==> src/rtl/regfile_pkg.sv <==
// Shared constants and sizing helpers for the parametrised register file and its LED viewer.
package regfile_pkg;

    localparam logic LED_MODE_MANUAL = 1'b0;
    localparam logic LED_MODE_AUTO   = 1'b1;
    localparam logic LED_SRC_A       = 1'b0;
    localparam logic LED_SRC_B       = 1'b1;

    function automatic int unsigned nbytes(input int unsigned data_w);
        return data_w / 8;
    endfunction

    // Byte-index width; at least one bit even for a single-byte word.
    function automatic int unsigned sel_width(input int unsigned data_w);
        return (data_w / 8 > 1) ? $clog2(data_w / 8) : 1;
    endfunction

endpackage

==> src/rtl/led_byte_scanner.sv <==
// Registered LED byte viewer: manual byte select or auto-scan through the bytes of a word.
module led_byte_scanner
    import regfile_pkg::*;
#(
    parameter int unsigned DATA_W   = 32,
    parameter int unsigned SCAN_DIV = 16,
    localparam int unsigned NBYTES  = nbytes(DATA_W),
    localparam int unsigned SEL_W   = sel_width(DATA_W)
) (
    input  logic              clk,
    input  logic              rst_n,
    input  logic              mode,
    input  logic [SEL_W-1:0]  sel,
    input  logic [DATA_W-1:0] word,
    output logic [7:0]        led
);

    localparam int unsigned DIV_W = $clog2(SCAN_DIV);
    localparam logic [DIV_W-1:0] DIV_LAST = DIV_W'(SCAN_DIV - 1);
    localparam logic [SEL_W-1:0] IDX_LAST = SEL_W'(NBYTES - 1);

    logic [DIV_W-1:0] div_q;
    logic [SEL_W-1:0] idx_q;
    logic             mode_q;
    logic [7:0]       led_q;
    logic [SEL_W-1:0] pick;
    logic [7:0]       byte_sel;

    // Out-of-range manual selects fall through to 8'h00.
    always_comb begin
        pick     = (mode == LED_MODE_MANUAL) ? sel : idx_q;
        byte_sel = 8'h00;
        for (int unsigned b = 0; b < NBYTES; b++) begin
            if (pick == SEL_W'(b)) byte_sel = word[b*8 +: 8];
        end
    end

    always_ff @(posedge clk or negedge rst_n) begin
        if (!rst_n) begin
            div_q  <= '0;
            idx_q  <= '0;
            mode_q <= LED_MODE_MANUAL;
            led_q  <= 8'h00;
        end else begin
            mode_q <= mode;
            led_q  <= byte_sel;
            // Manual mode and the entry edge into auto both restart the scan.
            if (mode != LED_MODE_AUTO || mode_q != LED_MODE_AUTO) begin
                div_q <= '0;
                idx_q <= '0;
            end else if (div_q == DIV_LAST) begin
                div_q <= '0;
                idx_q <= (idx_q == IDX_LAST) ? '0 : idx_q + 1'b1;
            end else begin
                div_q <= div_q + 1'b1;
            end
        end
    end

    assign led = led_q;

endmodule

==> src/rtl/param_regfile_led.sv <==
// Parametrised 1W/2R register file with LED byte viewer.
// Define REGFILE_BYPASS_EN for write-first forwarding on both read ports.
module param_regfile_led
    import regfile_pkg::*;
#(
    parameter int unsigned ADDR_W   = 5,
    parameter int unsigned DATA_W   = 32,
    parameter int unsigned SCAN_DIV = 16,
    parameter int unsigned ZERO_REG = 1,
    localparam int unsigned DEPTH   = 2 ** ADDR_W,
    localparam int unsigned SEL_W   = sel_width(DATA_W)
) (
    input  logic              Clk,
    input  logic              Reset,
    input  logic [ADDR_W-1:0] R_Addr_A,
    input  logic [ADDR_W-1:0] R_Addr_B,
    input  logic [ADDR_W-1:0] W_Addr,
    input  logic [DATA_W-1:0] W_Data,
    input  logic              Write_Reg,
    output logic [DATA_W-1:0] R_Data_A,
    output logic [DATA_W-1:0] R_Data_B,
    input  logic              LED_Src,
    input  logic              LED_Mode,
    input  logic [SEL_W-1:0]  LED_Sel,
    output logic [7:0]        LED
);

    logic [DATA_W-1:0] regs_q [DEPTH];
    logic              wr_zero;
    logic [DATA_W-1:0] src_word;

    assign wr_zero = (ZERO_REG != 0) && (W_Addr == '0);

    always_ff @(posedge Clk or negedge Reset) begin
        if (!Reset) begin
            for (int i = 0; i < DEPTH; i++) regs_q[i] <= '0;
        end else if (Write_Reg && !wr_zero) begin
            regs_q[W_Addr] <= W_Data;
        end
    end

    always_comb begin
        R_Data_A = regs_q[R_Addr_A];
        R_Data_B = regs_q[R_Addr_B];
        if (ZERO_REG != 0 && R_Addr_A == '0) R_Data_A = '0;
        if (ZERO_REG != 0 && R_Addr_B == '0) R_Data_B = '0;
`ifdef REGFILE_BYPASS_EN
        if (Write_Reg && !wr_zero && R_Addr_A == W_Addr) R_Data_A = W_Data;
        if (Write_Reg && !wr_zero && R_Addr_B == W_Addr) R_Data_B = W_Data;
`endif
    end

    assign src_word = (LED_Src == LED_SRC_A) ? R_Data_A : R_Data_B;

    led_byte_scanner #(
        .DATA_W   (DATA_W),
        .SCAN_DIV (SCAN_DIV)
    ) u_scanner (
        .clk   (Clk),
        .rst_n (Reset),
        .mode  (LED_Mode),
        .sel   (LED_Sel),
        .word  (src_word),
        .led   (LED)
    );

endmodule

==> config.mk <==
export PLATFORM = ihp-sg13g2
export DESIGN_NAME = param_regfile_led
export DESIGN_NICKNAME = d
export VERILOG_FILES = /design/src/rtl/regfile_pkg.sv /design/src/rtl/led_byte_scanner.sv /design/src/rtl/param_regfile_led.sv
export SDC_FILE = /design/constraint.sdc
export NUM_CORES = 2
export LEC_CHECK = 0
export BUFFER_PORTS_ARGS = -buffer_cell sg13g2_buf_2
export CAP_MARGIN = 20
export CORE_AREA = 24 24 532 535
export CTS_CLUSTER_SIZE = 8
export DETAILED_ROUTE_END_ITERATION = 8
export DIE_AREA = 0 0 556 559
export HOLD_SLACK_MARGIN = 0.15
export PLACE_DENSITY = 0.6
export SYNTH_ARGS = -nofsm -noshare
export SYNTH_HDL_FRONTEND = slang
export SYNTH_SLANG_ARGS = --single-unit
==> constraint.sdc <==
create_clock -name Clk -period 3.4 [get_ports Clk]
set_input_delay 0.68 -clock Clk [delete_from_list [all_inputs] [get_ports Clk]]
set_output_delay 0.68 -clock Clk [all_outputs]
set_load 0.02 [all_outputs]
# Word level (Yosys, flattened, before mapping)
# Cells that the tools add are included.
# totals
register_bits	1039
out_inout_bits	72
inputBits	54
wordCells	83
# op_classes
n_eq_ne	5
add_sub_neg	2
muxes	22
bitwise_logic	5
n_reduce_logical	9
order_cmp	4
# op_table
cell	count
bitwise mux 1024 bit	1
binary-select mux 32 bit (select 5 bit)	2
2-to-1 mux 32 bit	8
demux 32 bit (select 5 bit)	1
2-to-1 mux 8 bit	4
greater-or-equal comparator 6 bit (second input constant)	3
inverter 5 -> 6 bit	3
zero test 5 bit	3
2-to-1 mux 2 bit	4
2-to-1 mux 4 bit	2
== test 2 bit (second input constant)	3
less-than comparator 6 x 1 -> 1 bit (second input constant)	1
adder 4 x 1 -> 4 bit (second input constant)	1
== test 4 bit (second input constant)	1
adder 2 x 1 -> 2 bit (second input constant)	1
== test 2 x 1 -> 1 bit (second input constant)	1
logical AND 1 bit	2
zero test 2 bit	1
inverter 1 bit	2
nonzero test 2 bit	1
zero test 1 bit	1
logical OR 1 bit	1

# Depth between registers and ports, before layout
# depth
depth_word	10
depth_mapped	12
depth_no_buf	8

# Hierarchy
# A second synthesis with hierarchy kept.
# hier_totals
cells_unflattened	4264
area_unflattened_um2	102576.5
# modules_own_cells
module	seq_area_each_um2	cells_per_inst	instances	area_each_um2
param_regfile_led	48596.9	4220	1	101288.3
led_byte_scanner	734.8	44	1	1288.2

# Worst setup path before layout
# Ideal clock, no wire load.
# synth_path
kind	input-to-output
start	in R_Addr_A[2]
end	out R_Data_A[1]
path_stages	8
setup_slack_ns	0.996
path_buffers	5
t_arrival_ns	1.724
required_ns	2.720
cell_sequence	buf_8 > buf_16 > buf_8 > buf_8 > buf_4 > mux4_1 > mux2_1 > mux4_1
# synth_between
elab_chain_cells	5
elab_cells_between_ends	6
classes_between	4 x mux; 1 x bitwise; 1 x reduce/logical
# synth_lines
element	line_no	source
from (decl)	param_regfile_led.sv:15	input logic [ADDR_W-1:0] R_Addr_A,
inverter 5 -> 6 bit (not written as such)	param_regfile_led.sv:43	R_Data_A = regs_q[R_Addr_A];
binary-select mux 32 bit (select 5 bit)	param_regfile_led.sv:43	
2-to-1 mux 32 bit (not written as such) (2 in series)	param_regfile_led.sv:43	
2-to-1 mux 32 bit (*)	param_regfile_led.sv:45	if (ZERO_REG != 0 && R_Addr_A == '0) R_Data_A = '0;
to (decl)	param_regfile_led.sv:20	output logic [DATA_W-1:0] R_Data_A,
# Every way passes the cells marked *; elsewhere a longest branch is shown, timed or not. The select of a mux whose other input is x is not followed.

# Worst setup path after layout
# layout_path
start	in R_Addr_A[0]
end	out R_Data_A[10]
# The elaborated chain is that of the path after synthesis.

==> results.cfg <==
[detailed_routing]
totalWireLength_mm = 294
antenna_left = 0
metal4_length_mm = 16.7
wl_per_cell_um = 61.1
drc = 0
vias = 39353
dr_wl_metal3_mm = 139
avgViaCountPerCell = 8.18
metal2_length_mm = 136
drt_first_pass_iters = 5
drtIter0Drc = 2896

[floorplanning]
die_x_um = 556
ios = 126
start_util_pct = 39.8
tap_cells = 0
die-area_mm2 = 0.311
coreArea_mm2 = 0.257
num_rows = 134
die_h_um = 559

[yosys]
yosys-top-cells-area = dfrbpq_1, mux2_1, mux4_1
synth_top_area_share_pct = 48.2
yosysSeqAreaShare_pct = 48.2
ys_warn_count = 1
synth_seq_cells = 1007
synth_most_common_cell = mux2_1
synthTopCellsByCount = mux2_1, dfrbpq_1, mux4_1
syn_nets = 4128
synth_area_mm2 = 0.102
synth_cell_types = 37
yosys.area.top_type = dfrbpq_1
syn_avg_cell_area_um2 = 25.1
synth_flop_cell = dfrbpq_1
synthCells = 4074

[cts]
cts_made_buffers = 175
postCtsResizedCells = 0
htreeDepth = 5
cts_tree = done
clkSlewWorstSetupHoldPaths_ps = 20
root_buffer = buf_16
cts.sinks = 1007
clockBufferDepth = 4
clk_latency_ps = 430

[global_route]
antenna_found_initial = 5
grt.overflow.total = 0
grt_max_degree = 17
grt_pass1_vias = 40666
grt_pass1_wl_mm = 399
grt_usage_pct = 11.9

[setup_path]
critPathMaxFanout = 8
startpoint = R_Addr_A[0]
critPathBufInv = 6
cp.required_ps = 2720
crit_path_top_delay_cell = a22oi_1
worstSetupStartpointType = primary input
crit_path_end_kind = output pin
max_stage_delay_ps = 300
crit_type = primary input to output pin
crit_path_frequent_cell = buf_2
cp.arrival_ps = 2600
crit_chain = buf_2 -> buf_4 -> buf_4 -> buf_2 -> buf_1 -> mux4_1 -> mux4_1 -> nand2_1 -> a22oi_1 -> buf_2
rr_startpoint = u_scanner.idx_q[0]$_DFFE_PN0P_
crit_family = buffers and inverters

[min_path]
hp-start = u_scanner.div_q[0]$_DFF_PN0_
hp-class = register to register

[sta]
skew_ps = 16.2
max_freq_ghz = 0.305
worstMarginPinSlew_ps = 982
report.final.hold_viol_count = 0
finalCriticalPeriod_ps = 3280
whs_ps = 312
drv_slew = 0
maxSlewHeadroom_pct = 60.8
setup_viol = 0
setup-tns-final_ps = 0
drv_fanout = 1
rsz0062_at_grt = false
fin_crit_sh_pct = 96.5

[finish]
drive_above_1_share_pct = 12.1
nets = 4863
final_cell_area_mm2 = 0.113
syn2layout_area_growth_pct = 10.0

[place]
io_buffers = 125
hpwl_mm = 227
gp_congestion = 0.528
place_area_mm2 = 0.105

[pwr]
p_leak_uw = 9.92
power_density_mw_per_mm2 = 325
irDropWorstVdd_mv = 3.79

[flow_run]
maxCapViolCount = 0

[outcome]
status = complete, but fails checks
violations = fanout limit
-- cell type report --
type | count | area [um2]
diodes | 1 | 5.44
clock buffers | 177 | 8030
clock inverters | 1 | 5.44
fillers | 14228 | 145000
inverters | 19 | 118
multi-input cells | 2550 | 46100
flip-flops and latches | 1007 | 49300
repair buffers | 1056 | 9120
-- routing by layer --
| layer | track usage (%) | share of wire, % | vias up |
|---|---|---|---|
| Metal1 | - | - | 17972 |
| Metal2 | 26.7 | 46 | 19780 |
| Metal3 | 20.2 | 47 | 1528 |
| Metal4 | 0.924 | 5.7 | 73 |
| Metal5 | 0.282 | 0.81 | - |
-- report_power, final --
part,internal [uW],switching (uW)
Combinational,2830,2110
Clock,7580,3900
Sequential,19000,1220
Total,29400,7240
-- sequential cells by signal (all words and copies together) (netlist names) --
name,cells
u_scanner.mode_q,1
u_scanner.led,8
u_scanner.idx_q,2
u_scanner.div_q,4
regs_q,992
-- final timing paths --
check / to / slack [ps] / cells past startpoint
max: R_Data_A[10] / 120 / 10
max reg2reg: u_scanner.led[1]$_DFF_PN0_ / 1380 / 8
min: u_scanner.div_q[0]$_DFF_PN0_ / 310 / 1
min in group asynchronous: regs_q[629]$_DFFE_PN0P_ / 620 / 2
max in group asynchronous: regs_q[4]$_DFFE_PN0P_ / 1700 / 6
min reg2reg: u_scanner.div_q[0]$_DFF_PN0_ / 310 / 1
-- stage by stage --
step | util, % | worst slack (ps) | instances | total power (uW)
2_1_floorplan | - | 996 | 4074 | 23500
3_3_place_gp | 40.7 | 69.9 | 4630 | 25100
3_5_place_dp | 40.7 | 60.2 | 4630 | 25200
4_1_cts | 43.8 | 52.0 | 4808 | 36500
5_1_grt | 43.8 | 34.0 | 4811 | 37500
6_report | 43.8 | 120 | 4811 | 36700
-- cell families (layout without fill, tap and decap cells) --
family	count (synthesis)	in the layout	share of synthesized area [%]
muxes	1593	1593	36.1
DFF	1007	1007	48.2
and+or+nand+nor	541	541	4.58
buffers and inverters	517	1253	6.84
AOI/OAI and AO/OA	411	411	4.20
xor gates and xnor gates	5	5	0.0709
other	0	1	0
-- layout by cell type (no fill, tap or decap), types with 3 or more instances in the layout --
| master | instances |
|---|---|
| nor2_1 | 167 |
| dfrbpq_1 | 1007 |
| mux4_1 | 407 |
| nand2b_1 | 88 |
| a21oi_1 | 88 |
| and3_1 | 3 |
| nand3_1 | 31 |
| xnor2_1 | 3 |
| nand2_2 | 4 |
| and2_1 | 17 |
| a22oi_1 | 64 |
| or4_1 | 4 |
| a21o_1 | 13 |
| inv_1 | 16 |
| mux2_1 | 1186 |
| nand2_1 | 67 |
| buf_4 | 53 |
| or3_1 | 9 |
| buf_1 | 676 |
| nor4_1 | 18 |
| or2_1 | 23 |
| nor2b_1 | 34 |
| nand3b_1 | 6 |
| o21ai_1 | 170 |
| nor2b_2 | 3 |
| buf_2 | 294 |
| nand4_1 | 9 |
| a221oi_1 | 76 |
| buf_16 | 177 |
| buf_8 | 33 |
| nor2_2 | 8 |
| nor3_1 | 46 |
-- what timing repair did --
item / in CTS / in global routing
hold buffers: 0 / 0
setup endpoints to repair: 0 / 1
setup buffers: 0 / 2
No activity file was read; power rests on OpenSTA's default activity.
